`src/rtl/fp16_pkg.sv`:
```
// Shared definitions for the fp16 divider writeback stage: IEEE flag bit
// positions, fp16 encoding constants and the buffered result entry layout.
package fp16_pkg;

  // Bit positions inside the 5-bit IEEE exception flag vector.
  localparam int FLG_NV = 4;
  localparam int FLG_DZ = 3;
  localparam int FLG_OF = 2;
  localparam int FLG_UF = 1;
  localparam int FLG_NX = 0;

  localparam logic [4:0]  FP16_EXP_MAX = 5'h1F;
  localparam logic [15:0] FP16_QNAN    = 16'h7E00;

  // One buffered divider result: quotient on top, flags in the low bits.
  typedef struct packed {
    logic [15:0] q;
    logic [4:0]  flags;
  } wb_entry_t;

  localparam int WB_ENTRY_W = $bits(wb_entry_t);

  // A NaN has an all-ones exponent and a non-zero mantissa; infinities
  // (zero mantissa) do not qualify.
  function automatic logic fp16_is_nan(input logic [15:0] q);
    return (q[14:10] == FP16_EXP_MAX) && (q[9:0] != 10'h000);
  endfunction

endpackage

```
`src/rtl/fp16_wb_fifo.sv`:
```
// Small synchronous FIFO buffering writeback results. Occupancy is tracked
// with a counter one bit wider than the pointers so full and empty are
// unambiguous; requests that would overflow or underflow are ignored.
module fp16_wb_fifo
  import fp16_pkg::*;
#(
  parameter int DEPTH = 2,
  parameter int W     = WB_ENTRY_W
) (
  input  logic         clk,
  input  logic         rst_n,
  input  logic         push,
  input  logic         pop,
  input  logic [W-1:0] wdata,
  output logic [W-1:0] rdata,
  output logic         full,
  output logic         empty
);

  localparam int AW = (DEPTH > 1) ? $clog2(DEPTH) : 1;
  localparam int CW = AW + 1;
  localparam logic [CW-1:0] FULL_CNT = CW'(DEPTH);

  logic [W-1:0]  mem [DEPTH];
  logic [AW-1:0] wr_ptr;
  logic [AW-1:0] rd_ptr;
  logic [CW-1:0] count;
  logic          wr_en;
  logic          rd_en;

  assign wr_en = push && !full;
  assign rd_en = pop && !empty;

  // Pointer and occupancy bookkeeping; pointers wrap naturally at DEPTH.
  always_ff @(posedge clk or negedge rst_n) begin
    // NOTE: state registers use non-blocking assignments so every flop
    // samples pre-edge values regardless of block evaluation order.
    if (!rst_n) begin
      wr_ptr <= '0;
      rd_ptr <= '0;
      count  <= '0;
    end else begin
      if (wr_en) wr_ptr <= wr_ptr + 1'b1;
      if (rd_en) rd_ptr <= rd_ptr + 1'b1;
      case ({wr_en, rd_en})
        2'b10:   count <= count + 1'b1;
        2'b01:   count <= count - 1'b1;
        default: count <= count;
      endcase
    end
  end

  // Entry storage, written only on an accepted push.
  always_ff @(posedge clk) begin
    // NOTE: the storage array is deliberately not reset; emptiness is
    // defined by the counter, so stale contents are never observable.
    if (wr_en) mem[wr_ptr] <= wdata;
  end

  assign rdata = mem[rd_ptr];
  assign full  = (count == FULL_CNT);
  assign empty = (count == '0);

endmodule

```
`src/rtl/fp16_div_wb.sv`:
```
// Writeback stage behind the fp16 divider: buffers results in a FIFO,
// optionally canonicalises NaN quotients, accumulates sticky IEEE flags and
// counts results delivered to the consumer.
module fp16_div_wb
  import fp16_pkg::*;
#(
  parameter int DEPTH     = 2,
  parameter bit CANON_NAN = 1'b1,
  parameter int CNT_W     = 16
) (
  input  logic             clk,
  input  logic             rst_n,
  input  logic             in_valid,
  output logic             in_ready,
  input  logic [15:0]      in_q,
  input  logic [4:0]       in_flags,
  output logic             out_valid,
  input  logic             out_ready,
  output logic [15:0]      out_q,
  output logic [4:0]       out_flags,
  input  logic             clr_flags,
  output logic [4:0]       flags_sticky,
  output logic [CNT_W-1:0] result_cnt
);

  wb_entry_t wr_entry;
  wb_entry_t rd_entry;
  logic      full;
  logic      empty;
  logic      push;
  logic      pop;

  // Readiness depends on occupancy alone, so a pop never frees a slot for
  // a push within the same cycle.
  assign in_ready  = !full;
  assign out_valid = !empty;
  assign push      = in_valid && in_ready;
  assign pop       = out_valid && out_ready;

  // Build the entry to store, folding any NaN onto the canonical quiet NaN.
  always_comb begin
    // NOTE: every field gets a value on every path, so no latch can form.
    wr_entry       = '0;
    wr_entry.q     = (CANON_NAN && fp16_is_nan(in_q)) ? FP16_QNAN : in_q;
    wr_entry.flags = in_flags;
  end

  fp16_wb_fifo #(
    .DEPTH (DEPTH),
    .W     (WB_ENTRY_W)
  ) u_fifo (
    .clk   (clk),
    .rst_n (rst_n),
    .push  (push),
    .pop   (pop),
    .wdata (wr_entry),
    .rdata (rd_entry),
    .full  (full),
    .empty (empty)
  );

  // Head entry drives the outputs; an empty FIFO presents zeros.
  assign out_q     = out_valid ? rd_entry.q     : 16'h0000;
  assign out_flags = out_valid ? rd_entry.flags : 5'b00000;

  // Sticky flags: a clear wipes history first, then this cycle's push lands.
  always_ff @(posedge clk or negedge rst_n) begin
    if (!rst_n) begin
      flags_sticky <= '0;
    end else if (clr_flags) begin
      flags_sticky <= push ? in_flags : 5'b00000;
    end else if (push) begin
      flags_sticky <= flags_sticky | in_flags;
    end
  end

  // Delivered-result counter, wrapping modulo 2^CNT_W.
  always_ff @(posedge clk or negedge rst_n) begin
    if (!rst_n) begin
      result_cnt <= '0;
    end else if (pop) begin
      result_cnt <= result_cnt + 1'b1;
    end
  end

endmodule

```
`config.mk`:
```
export PLATFORM = asap7
export DESIGN_NAME = fp16_div_wb
export DESIGN_NICKNAME = d
export VERILOG_FILES = /design/src/rtl/fp16_pkg.sv /design/src/rtl/fp16_wb_fifo.sv /design/src/rtl/fp16_div_wb.sv
export SDC_FILE = /design/constraint.sdc
export NUM_CORES = 1
export LEC_CHECK = 0
export ABC_CLOCK_PERIOD_IN_PS = 950
export BUFFER_PORTS_ARGS = -buffer_cell BUFx2_ASAP7_75t_R
export CAP_MARGIN = 15
export CORE_MARGIN = 1.2
export CORE_UTILIZATION = 41
export CORNER = WC
export DETAILED_ROUTE_END_ITERATION = 8
export PLACE_DENSITY_LB_ADDON = 0.3
export SLEW_MARGIN = 30
export SYNTH_ARGS = -nofsm -noshare
export SYNTH_HDL_FRONTEND = slang
export SYNTH_HIERARCHICAL = 1
export SYNTH_MINIMUM_KEEP_SIZE = 0
export SYNTH_SLANG_ARGS = --single-unit
```
`constraint.sdc`:
```
# times in ps, capacitances in fF
create_clock -name clk -period 950 [get_ports clk]
set_input_delay 95 -clock clk [delete_from_list [all_inputs] [get_ports clk]]
set_output_delay 95 -clock clk [all_outputs]
set_load 1 [all_outputs]
```
Word-level counts from Yosys, hierarchy flattened. Memories as Yosys holds them, arrays and structs flattened. Index checks and enable logic that the tools add are counted.

Flip-flop bits (word level): 25. Memory bits (writable): 42. Input bits: 26. Output and inout port bits: 44. Word-level logic and storage cells: 36. Memories: 1.

Memory list: u_fifo.mem (words 2, bits a word 21, rd ports 1, clocked after memory_dff 0, write ports 1, line fp16_wb_fifo.sv:24) `logic [W-1:0] mem [DEPTH];`.

Add/subtract/negate cells: 5. Equality and inequality tests: 4. Mux-type cells: 9. Bitwise operators: 1. Reductions and logical operators: 11.

Operators with widths (count): $mux W16 (2); $mux W5 (4); $add A16 B1 Y16 const B (1); $reduce_bool A10 Y1 (1); $eq A5 B5 Y1 const B (1); $logic_and A1 B1 Y1 (5); $or A5 B5 Y5 (1); $eq A2 B2 Y1 const B (2); $pmux W2 S2 (1); $reduce_bool A2 Y1 (2); $add A1 B1 Y1 const B (2); $add A2 B1 Y2 const B (1); $eq A2 B1 Y1 const B (1); $logic_not A1 Y1 (2); $logic_not A2 Y1 (1); $mux W1 (2); $sub A2 B1 Y2 const B (1).

Longest topological paths before layout. Gate-level depths: netlist (run 1).

Depth in word-level cells: 6. Depth in mapped cells: 9. Gate-level depth less buffers: 8.

Modules after synthesis. Netlist (run 1), hierarchy kept.

By module, submodules not included: fp16_wb_fifo (times used 1, cells an instance 230, area an instance 30.501 um^2); fp16_div_wb (times used 1, cells an instance 139, area an instance 18.604 um^2).

Least setup slack after synthesis (run 1). No wires, ideal clock.

Kind: register to register. From: register u_fifo.count[1]. To: memory u_fifo/mem[1][10] (netlist name). Library setup time: 28.3 ps. Data arrival time: 424.0 ps. Required time: 921.7 ps. Setup slack: 497.7 ps. Stages on the path, launching flop included: 10. Buffers on the path: 1. Cell sequence: DFFASRHQNx1 -> INVx1 -> AND2x2 -> INVx1 -> AND2x2 -> INVx1 -> AO211x2 -> BUFx3 -> NAND2x1 -> OA21x2.

Word-level cells in the longest chain between the ends: 6.

RTL lines: start, declared (line fp16_wb_fifo.sv:27) `logic [CW-1:0] count;`; start signal, assigned (line fp16_wb_fifo.sv:46) `2'b10: count <= count + 1'b1;`; start signal, assigned (line fp16_wb_fifo.sv:47) `2'b01: count <= count - 1'b1;`; start signal, assigned (line fp16_wb_fifo.sv:48) `default: count <= count;`; $eq A2 B2 Y1 (line fp16_wb_fifo.sv:61) `assign full = (count == FULL_CNT);`; named net full (line fp16_div_wb.sv:28) `logic full;`; $logic_not A1 Y1 (line fp16_div_wb.sv:35) `assign in_ready = !full;`; named net in_ready (line fp16_div_wb.sv:14) `output logic in_ready,`; $logic_and A1 B1 Y1 (line fp16_div_wb.sv:37) `assign push = in_valid && in_ready;`; named net push (line fp16_div_wb.sv:30) `logic push;`; $logic_and A1 B1 Y1 (line fp16_wb_fifo.sv:31) `assign wr_en = push && !full;`; $mux W1 (line fp16_wb_fifo.sv:57) `if (wr_en) mem[wr_ptr] <= wdata;`; $mux W1 (not written as such) (line fp16_wb_fifo.sv:57); end, declared (line fp16_wb_fifo.sv:24).

The timed path passes the listed nets, and every way through them passes these cells.

Worst setup path after layout (run 1).
From: register u_fifo.count[1]. To: memory u_fifo/mem[1][8] (netlist name).

Word-level cells in the longest chain between the ends: 6.

RTL lines (line): $eq A2 B2 Y1 (fp16_wb_fifo.sv:61); named net full (fp16_div_wb.sv:28); $logic_not A1 Y1 (fp16_div_wb.sv:35); $logic_and A1 B1 Y1 (fp16_div_wb.sv:37); named net push (fp16_div_wb.sv:30); $logic_and A1 B1 Y1 (fp16_wb_fifo.sv:31); $mux W1 (fp16_wb_fifo.sv:57); $mux W1 (not written as such) (fp16_wb_fifo.sv:57).

The timed path passes the listed nets, and every way through them passes these cells.

==> run_results.csv, run 1 <==
group,metric,value,unit
run_status,status,"completed",
critical_path,critPathArrivalTime,684,ps
floorplanning,pin_count,70,
run,drv_cap,0,
cts,cts_made_buffers,9,
yosys,synth-seq-cells,67,
power,p_per_area,6510,nW/µm²
critical_path,endpoint,"u_fifo/mem[1][8]$_DFFE_PP_",
critical_path,r2r_end,"u_fifo/mem[1][8]$_DFFE_PP_",
floorplanning,die_x,13.3,µm
floorplanning,num_rows,39,
floorplanning,fp.dieH,13.3,µm
timing,finalSetupTns,0,ps
critical_path,path_cells,"INVx1, AND2x2, INVx1, AND2x2, INVx1, AO211x2, BUFx2, OA21x2",
cts,clock-sinks,67,
power,p_leak,575,nW
detailed_routing,wire_per_inst,1.56,µm
timing,rsz0062_at_grt,"false",
critical_path,critPathMostFrequentCell,"INVx1",
layout,final_common_cell,"BUFx2",
cts,htreeDepth,3,
detailed_routing,num_vias,3181,
yosys,ys_warn_count,33,
global_route,overflow,0,
placement,globalplace.congestion,0.534,
placement,io_buffer_count,69,
critical_path,critical_path_depth,8,
cts,clockRootBuffer,"BUFx4",
yosys,ys_seq_area_share,44.2,%
timing,fin_crit,614,ps
critical_path,required,1020,ps
global_route,grt_start_max_net_pins,27,
placement,dp_slack,347,ps
floorplanning,coreArea,114,µm²
timing,final-setup-viol-count,0,
floorplanning,design.die.area,178,µm²
detailed_routing,postRouteAntennaNets,0,
cts,postCtsSetupRepairBufs,0,
layout,drive_above_1_share,46.2,%
placement,hpwl,632,µm
layout,final_nets,478,
global_route,grt_pass1_vias,3070,
critical_path,critPathMaxFanout,24,
critical_path,crit_slowest_cell,"BUFx2",
critical_path,critPathKind,"reg2reg",
placement,place_area,55.3,µm²
detailed_routing,routed_via_density,5.95,
floorplanning,start_util,43.0,%
timing,slew_headroom,45.0,%
yosys,netlist_instances,369,
cts,cts_tree,"done",
critical_path,worst_r2r_path_depth,8,
cts,clockBufferDepth,2,
cts,postCtsHoldBufs,0,
global_route,track_usage,6.03,%
min_path,hold_class,"in2async",
cts,path_clk_slew,34,ps
cts,cts_resized,0,
critical_path,crit_path_end_kind,"flop",
detailed_routing,drt-pass1-iter-count,4,
detailed_routing,drt_iter0_markers,48,
critical_path,regToRegSetupSlack,336,ps
yosys,synth_top_cell_by_area,"DFFHQNx1",
critical_path,r2r_start,"u_fifo/count[1]$_DFFE_PN0P_",
power,ir_drop,2450,µV
layout,syn_to_final_growth,17.1,%
cts,clk_latency,92,ps
timing,fin_crit_sh,64.6,%
timing,hold_viol_final,0,
global_route,grt_pass1_wl,1410,µm
timing,setup_ws,336,ps
critical_path,cp_num_buf_inv,4,
critical_path,critPathMaxStageDelay,115,ps
layout,stdcell_area,57.5,µm²
timing,fmax,1630,MHz
detailed_routing,wl,837,µm
timing,slew_viol_final,0,
critical_path,cp-startpoint,"u_fifo/count[1]$_DFFE_PN0P_",
timing,skew,6.20,ps
critical_path,critPathTopFamily,"buffers and inverters",
yosys,synth_top_area_share,24.9,%
layout,num_antenna_cells,0,
critical_path,cp-start-kind,"flop",
yosys,netlist_area,49.1,µm²
yosys,yosys-top-cells-area,"DFFHQNx1 25%, DFFASRHQNx1 19%, OA21x2 8.7%",
timing,worst_pin_slew,176,ps
detailed_routing,drcViolationCount,0,
layout,final_cell_mix,"73 x BUFx2, 49 x INVx1, 45 x NAND2x1, 42 x OA21x2, 42 x DFFHQNx1",
yosys,avgSynthCellArea,0.133,µm²
yosys,synth_cell_type_count,28,
==> worst min path at each step <==
stage	cells after the start	end	slack, ps
2_1_floorplan	0	flags_sticky[0]$_DFFE_PN0P_	67
3_3_place_gp	2	u_fifo/mem[1][4]$_DFFE_PP_	98
5_1_grt	1	result_cnt[2]$_DFFE_PN0P_	24
3_5_place_dp	2	u_fifo/mem[1][0]$_DFFE_PP_	97
4_1_cts	1	result_cnt[4]$_DFFE_PN0P_	25
6_report	1	result_cnt[2]$_DFFE_PN0P_	26
==> report_power, final <==
group          switching, W  total [W]  leakage [nW]  internal, W
clock             0.0000246  0.0000579          41.7    0.0000332
sequential        0.0000224   0.000137           193     0.000115
combinational     0.0000748   0.000180           340     0.000104
==> synth_stat cells <==
master        n
OR2x2         5
OR4x1         8
XNOR2x1       4
AND3x1        2
AND2x2       38
AO32x1        5
OR3x1         5
OA21x2       42
BUFx6f        4
XOR2x2        2
DFFHQNx1     42
AO211x2       1
INVx1        50
AO21x1        6
TIEHIx1       2
BUFx2        15
AND4x1        2
BUFx12f       2
NOR2x1       21
OA211x2       2
XNOR2x2      11
DFFASRHQNx1  25
BUFx3         3
NAND2x1      45
OR5x1         4
OAI21x1       3
INVx3         1
AO21x2       19
==> flip-flops by register name, indices dropped and copies added, names as in the netlist <==
| signal | count |
|---|---|
| u_fifo/mem | 42 |
| result_cnt | 16 |
| flags_sticky | 5 |
| u_fifo/count | 2 |
| u_fifo/rd_ptr | 1 |
| u_fifo/wr_ptr | 1 |
==> layer usage <==
layer | global-route usage (%) | wire [µm] | vias to the layer above
M1 | - | - | 1297
M2 | 13.1 | 347 | 1679
M3 | 11.2 | 378 | 154
M4 | 2.82 | 69 | 47
M5 | 2.67 | 41 | 2
M6 | 0 | 0 | 2
M7 | 0 | 0 | -
==> worst register-to-register path, delay by kind of cell (launching register included) <==
family / cells / stage delay, ps
and+or+nand+nor: 2 / 89
AOI/OAI and AO/OA: 2 / 164
buffers and inverters: 4 / 226
DFF: 1 / 115
==> kinds of logic (layout without fill, tap and decap cells) <==
kind of cell	Yosys count	in the layout	synth area share [%]
and+or+nand+nor	130	130	23.7
AOI/OAI and AO/OA	78	78	16.6
buffers and inverters	75	140	9.62
DFF	67	67	44.2
xor gates and xnor gates	17	17	5.67
other	2	25	0.178
==> per-stage QoR <==
step / utilization [%] / total power (W) / std cells / hold slack, ps
6_report: 50.3 / 0.000374 / 535 / 26.1
5_1_grt: 50.3 / 0.000391 / 535 / 23.5
4_1_cts: 50.3 / 0.000378 / 535 / 24.6
3_5_place_dp: 48.3 / 0.000321 / 519 / 97.3
3_3_place_gp: 48.3 / 0.000319 / 519 / 97.6
2_1_floorplan: - / 0.000291 / 392 / 66.8
==> final cells by class <==
class	count	area [µm²]
Clock buffer	12	1.91
Tie cell	25	1.09
Sequential cell	67	21.7
Tap cell	78	2.27
Multi-Input combinational cell	225	22.6
Fill cell	601	56.8
Timing Repair Buffer	73	5.32
Inverter	51	2.27
Clock inverter	4	0.321
No activity file was read; power rests on OpenSTA's default activity.
==> inputs of run 2 (changes only) <==
- ABC_CLOCK_PERIOD_IN_PS: 950 -> 590
- clock period: 950 -> 590 ps (I/O delays scaled with it)
==> run 2 against run 1 <==
Against the previous run:
- via count is 0.72% lower
- global-route usage is 0.084 points higher
- clock power is 31% higher
- critical path type unchanged
- sequential share of layout area hardly changed
- final cell count is 0.93% higher
- first-iteration DRC count is 35% higher
- non-clock buffer count is 5 higher
- final area is 0.10% higher
==> run_results.csv, run 2 (synthesized netlist as in run 1, its figures left out) <==
group,metric,value,unit
run_status,status,"completed",
detailed_routing,drt_iter0_markers,65,
global_route,grt_pass1_vias,3142,
layout,stdcell_area,57.5,µm²
critical_path,critPathMaxFanout,17,
min_path,hold_class,"in2reg",
run,drv_cap,0,
detailed_routing,wire_per_inst,1.59,µm
timing,final-setup-viol-count,0,
cts,cts_made_buffers,9,
floorplanning,pin_count,70,
cts,cts_tree,"done",
layout,final_nets,483,
layout,post-route-util,50.4,%
timing,slew_viol_final,0,
power,ir_drop,4410,µV
critical_path,cp-start-kind,"flop",
cts,clockBufferDepth,2,
layout,final_common_cell,"BUFx2",
placement,place_area,55.7,µm²
timing,fin_crit,521,ps
critical_path,critPathKind,"reg2reg",
timing,finalSetupTns,0,ps
layout,final_cell_mix,"76 x BUFx2, 50 x INVx1, 45 x NAND2x1, 42 x OA21x2, 42 x DFFHQNx1",
critical_path,crit_path_end_kind,"flop",
floorplanning,die_x,13.3,µm
timing,setup_ws,69.3,ps
layout,largest_reg_flops,42,
cts,clk_latency,90,ps
layout,drive_above_1_share,46.5,%
global_route,overflow,0,
critical_path,cp-startpoint,"u_fifo/count[1]$_DFFE_PN0P_",
layout,num_antenna_cells,0,
power,p_leak,574,nW
floorplanning,num_rows,39,
detailed_routing,drt-pass1-iter-count,3,
timing,rsz0062_at_grt,"false",
critical_path,r2r_start,"u_fifo/count[1]$_DFFE_PN0P_",
timing,fin_crit_sh,88.3,%
detailed_routing,drcViolationCount,0,
critical_path,critPathTopFamily,"buffers and inverters",
floorplanning,design.die.area,178,µm²
detailed_routing,routed_via_density,5.85,
timing,hold_ws,5.29,ps
critical_path,required,660,ps
timing,skew,5.33,ps
placement,dp_slack,79.3,ps
cts,path_clk_slew,32,ps
layout,syn_to_final_growth,17.2,%
min_path,min-delay-start,"in_flags[4]",
critical_path,cp_num_buf_inv,4,
critical_path,critPathMaxStageDelay,115,ps
floorplanning,coreArea,114,µm²
placement,globalplace.congestion,0.532,
critical_path,crit_slowest_cell,"DFFASRHQNx1",
timing,fmax,1920,MHz
cts,clock-sinks,67,
placement,io_buffer_count,69,
timing,hold_viol_final,0,
global_route,grt_pass1_wl,1430,µm
critical_path,critPathArrivalTime,591,ps
global_route,grt_start_max_net_pins,29,
cts,cts_resized,0,
power,p_per_area,10300,nW/µm²
floorplanning,fp.dieH,13.3,µm
cts,htreeDepth,3,
layout,reg.largest.list,"u_fifo/mem (42), result_cnt (16), flags_sticky (5)",
timing,worst_pin_slew,184,ps
cts,clockRootBuffer,"BUFx4",
detailed_routing,postRouteAntennaNets,0,
layout,regMostFlops,"u_fifo/mem",
critical_path,path_cells,"INVx1, AND2x2, INVx1, AND2x2, INVx1, AO211x2, BUFx6f, OA21x2",
floorplanning,start_util,43.0,%
placement,hpwl,652,µm
detailed_routing,num_vias,3158,
detailed_routing,wl,860,µm
global_route,track_usage,6.11,%
timing,slew_headroom,42.5,%
critical_path,critPathMostFrequentCell,"INVx1",
run 2: changes by cell type in the layout (fill, tap and decap cells not counted), sizes merged:
cell / change
BUF: +6
INV: -1
run 2: layer usage:
layer / share of wire, % / up-vias / GRT usage [%] / routed length, µm
M2: 40 / 1674 / 13.0 / 341
M5: 4.9 / 0 / 2.58 / 42
M3: 48 / 131 / 11.7 / 409
M4: 7.8 / 45 / 2.71 / 67
M6: 0 / 0 / 0 / 0
M7: 0 / - / 0 / 0
M1: - / 1308 / - / -
run 2: where the power goes:
group          switching, W  total (W)  internal, W  leakage (nW)
combinational      0.000123   0.000295     0.000172           350
sequential        0.0000350   0.000220     0.000185           193
clock             0.0000368  0.0000757    0.0000389          30.2
total              0.000195   0.000590     0.000395           574
run 2: path summary, 6_finish.rpt:
path | endpoint | slack (ps) | cells after the start
setup reg to reg | u_fifo/mem[1][7]$_DFFE_PP_ | 69 | 8
min in group asynchronous | result_cnt[2]$_DFFE_PN0P_ | 17 | 2
hold reg to reg | u_fifo/mem[1][0]$_DFFE_PP_ | 98 | 2
hold / removal | u_fifo/mem[0][4]$_DFFE_PP_ | 5 | 2
max in group asynchronous | result_cnt[9]$_DFFE_PN0P_ | 532 | 2
setup / recovery | u_fifo/mem[1][7]$_DFFE_PP_ | 69 | 8
run 2: area by class of cell:
cell class / instances / area [µm²]
flip-flops and latches: 67 / 21.7
repair buffers: 78 / 5.85
well taps: 78 / 2.27
clock inverters: 3 / 0.233
fillers: 616 / 56.7
inverters: 51 / 2.26
clock buffers: 13 / 1.55
multi-input cells: 225 / 22.6
tie cells: 25 / 1.09
run 2: stage by stage:
stage / instances / power, W
after global routing: 540 / 0.000617
after global placement: 523 / 0.000518
after floorplan: 392 / 0.000468
after CTS: 540 / 0.000595
after detailed placement: 523 / 0.000521
final: 540 / 0.000590
run 2: what timing repair did:
item,4_1_cts,5_1_grt
endpoints found under the hold margin,25,0
hold buffers,1,0
setup buffers,0,0
==> inputs of run 3 (changes only) <==
- BUFFER_PORTS_ARGS: -buffer_cell BUFx2_ASAP7_75t_R -> unset
- DONT_BUFFER_PORTS: unset -> 1
- HOLD_SLACK_MARGIN: unset -> 12.0
==> run 3 against run 2 <==
Against the previous run:
- total power decreased by 5.0%
- critical path depth increased by 1
- sequential share of layout area increased by 1.2 points
- via count decreased by 1.6%
- critical endpoint is now u_fifo/mem[1][16]$_DFFE_PP_
- clock skew increased by 0.49 ps
- sequential cell count unchanged
- final area decreased by 3.1%
==> run_results.csv, run 3 (synthesized netlist as in run 1, its figures left out) <==
group,metric,value,unit
floorplanning,coreArea,114,µm²
cts,htreeDepth,3,
critical_path,critical_path_depth,9,
min_path,hold_class,"in2async",
layout,reg.largest.list,"u_fifo/mem (42), result_cnt (16), flags_sticky (5)",
critical_path,endpoint,"u_fifo/mem[1][16]$_DFFE_PP_",
power,p_per_area,10100,nW/µm²
critical_path,cp_num_buf_inv,5,
critical_path,regToRegSetupSlack,32,ps
timing,fin_crit,558,ps
global_route,grt_pass1_wl,1450,µm
timing,slew_headroom,48.0,%
floorplanning,start_util,43.0,%
floorplanning,die_x,13.3,µm
floorplanning,design.die.area,178,µm²
detailed_routing,drt-pass1-iter-count,4,
detailed_routing,num_vias,3106,
floorplanning,pin_count,70,
detailed_routing,drcViolationCount,0,
cts,clk_latency,91,ps
placement,placed_cells,450,
cts,cts_tree,"done",
global_route,grt_pass1_vias,3114,
critical_path,required,661,ps
layout,syn_to_final_growth,13.6,%
layout,final_nets,458,
layout,largest_reg_flops,42,
detailed_routing,postRouteAntennaNets,0,
detailed_routing,wl,879,µm
cts,path_clk_slew,33,ps
layout,regMostFlops,"u_fifo/mem",
floorplanning,num_rows,39,
critical_path,critPathArrivalTime,629,ps
placement,hpwl,612,µm
critical_path,critPathTopFamily,"buffers and inverters",
critical_path,r2r_start,"u_fifo/count[1]$_DFFE_PN0P_",
timing,fmax,1790,MHz
timing,rsz0062_at_grt,"false",
critical_path,crit_slowest_cell,"DFFASRHQNx1",
cts,clockBufferDepth,2,
critical_path,cp-startpoint,"u_fifo/count[1]$_DFFE_PN0P_",
timing,final-setup-viol-count,0,
layout,num_antenna_cells,0,
critical_path,worst_r2r_path_depth,9,
layout,final_cell_mix,"51 x BUFx2, 50 x INVx1, 45 x NAND2x1, 42 x OA21x2, 42 x DFFHQNx1",
placement,globalplace.congestion,0.540,
critical_path,critPathKind,"reg2reg",
layout,fin_cells,515,
power,p_leak,546,nW
detailed_routing,routed_via_density,6.03,
cts,clockRootBuffer,"BUFx4",
cts,postCtsSetupRepairBufs,0,
cts,cts_resized,0,
timing,worst_pin_slew,166,ps
timing,finalSetupTns,0,ps
critical_path,crit_path_end_kind,"flop",
cts,cts_made_buffers,9,
run_status,status,"completed",
floorplanning,fp.dieH,13.3,µm
critical_path,critPathMostFrequentCell,"INVx1",
global_route,grt_start_max_net_pins,37,
timing,hold_viol_final,0,
critical_path,cp-start-kind,"flop",
layout,drive_above_1_share,43.5,%
run,drv_cap,0,
placement,io_buffer_count,0,
critical_path,critPathMaxStageDelay,115,ps
global_route,overflow,0,
timing,fin_crit_sh,94.6,%
cts,clock-sinks,67,
detailed_routing,wire_per_inst,1.71,µm
power,ir_drop,4170,µV
timing,hold_ws,13.1,ps
critical_path,r2r_end,"u_fifo/mem[1][16]$_DFFE_PP_",
critical_path,critPathMaxFanout,32,
critical_path,path_cells,"INVx1, AND2x2, INVx1, AND2x2, INVx1, AO211x2, BUFx6f, OA21x2, BUFx2",
detailed_routing,drt_iter0_markers,44,
layout,final_common_cell,"BUFx2",
timing,skew,5.82,ps
global_route,track_usage,6.28,%
timing,slew_viol_final,0,
-- run 3: changes by cell type in the layout (fill, tap and decap cells not counted), sizes merged --
| cell | change |
|---|---|
| BUF | -25 |
-- run 3: worst min-delay path by stage --
stage | end | cells after the start | start
6_report | result_cnt[2]$_DFFE_PN0P_ | 2 | rst_n
3_5_place_dp | result_cnt[2]$_DFFE_PN0P_ | 0 | rst_n
5_1_grt | result_cnt[1]$_DFFE_PN0P_ | 2 | rst_n
3_3_place_gp | result_cnt[2]$_DFFE_PN0P_ | 0 | rst_n
4_1_cts | result_cnt[4]$_DFFE_PN0P_ | 2 | rst_n
2_1_floorplan | flags_sticky[0]$_DFFE_PN0P_ | 0 | rst_n
-- run 3: layout make-up --
type / count / area (µm²)
tie cells: 25 / 1.09
flip-flops and latches: 67 / 21.7
fillers: 585 / 58.5
multi-input cells: 225 / 22.6
clock inverters: 3 / 0.233
repair buffers: 53 / 4.08
inverters: 51 / 2.26
well taps: 78 / 2.27
clock buffers: 13 / 1.55
-- run 3: repair_timing --
action                                  4_1_cts  5_1_grt
hold buffers                                 49        0
endpoints found under the setup margin        0        0
endpoints found under the hold margin        75        0
-- run 3: per-stage QoR --
step	cell area, µm²	setup slack (ps)	total power, W	util (%)
3_5_place_dp	50.4	61.4	0.000478	44.1
4_1_cts	55.8	34.3	0.000565	48.8
5_1_grt	55.8	6.81	0.000585	48.8
6_report	55.8	31.6	0.000561	48.8
2_1_floorplan	50.1	138	0.000468	-
3_3_place_gp	50.4	76.6	0.000474	44.1
-- run 3: layer usage --
| metal | global-route usage, % | wire length, µm | vias to the layer above |
|---|---|---|---|
| M7 | 0 | 0 | - |
| M6 | 0 | 0 | 0 |
| M5 | 2.72 | 48 | 0 |
| M4 | 3.06 | 85 | 50 |
| M3 | 11.8 | 403 | 167 |
| M2 | 13.4 | 341 | 1632 |
| M1 | - | - | 1257 |
-- run 3: where the power goes --
part / switching [W] / internal, W
Sequential: 0.0000391 / 0.000185
Clock: 0.0000376 / 0.0000389
Combinational: 0.000112 / 0.000148
Total: 0.000189 / 0.000372
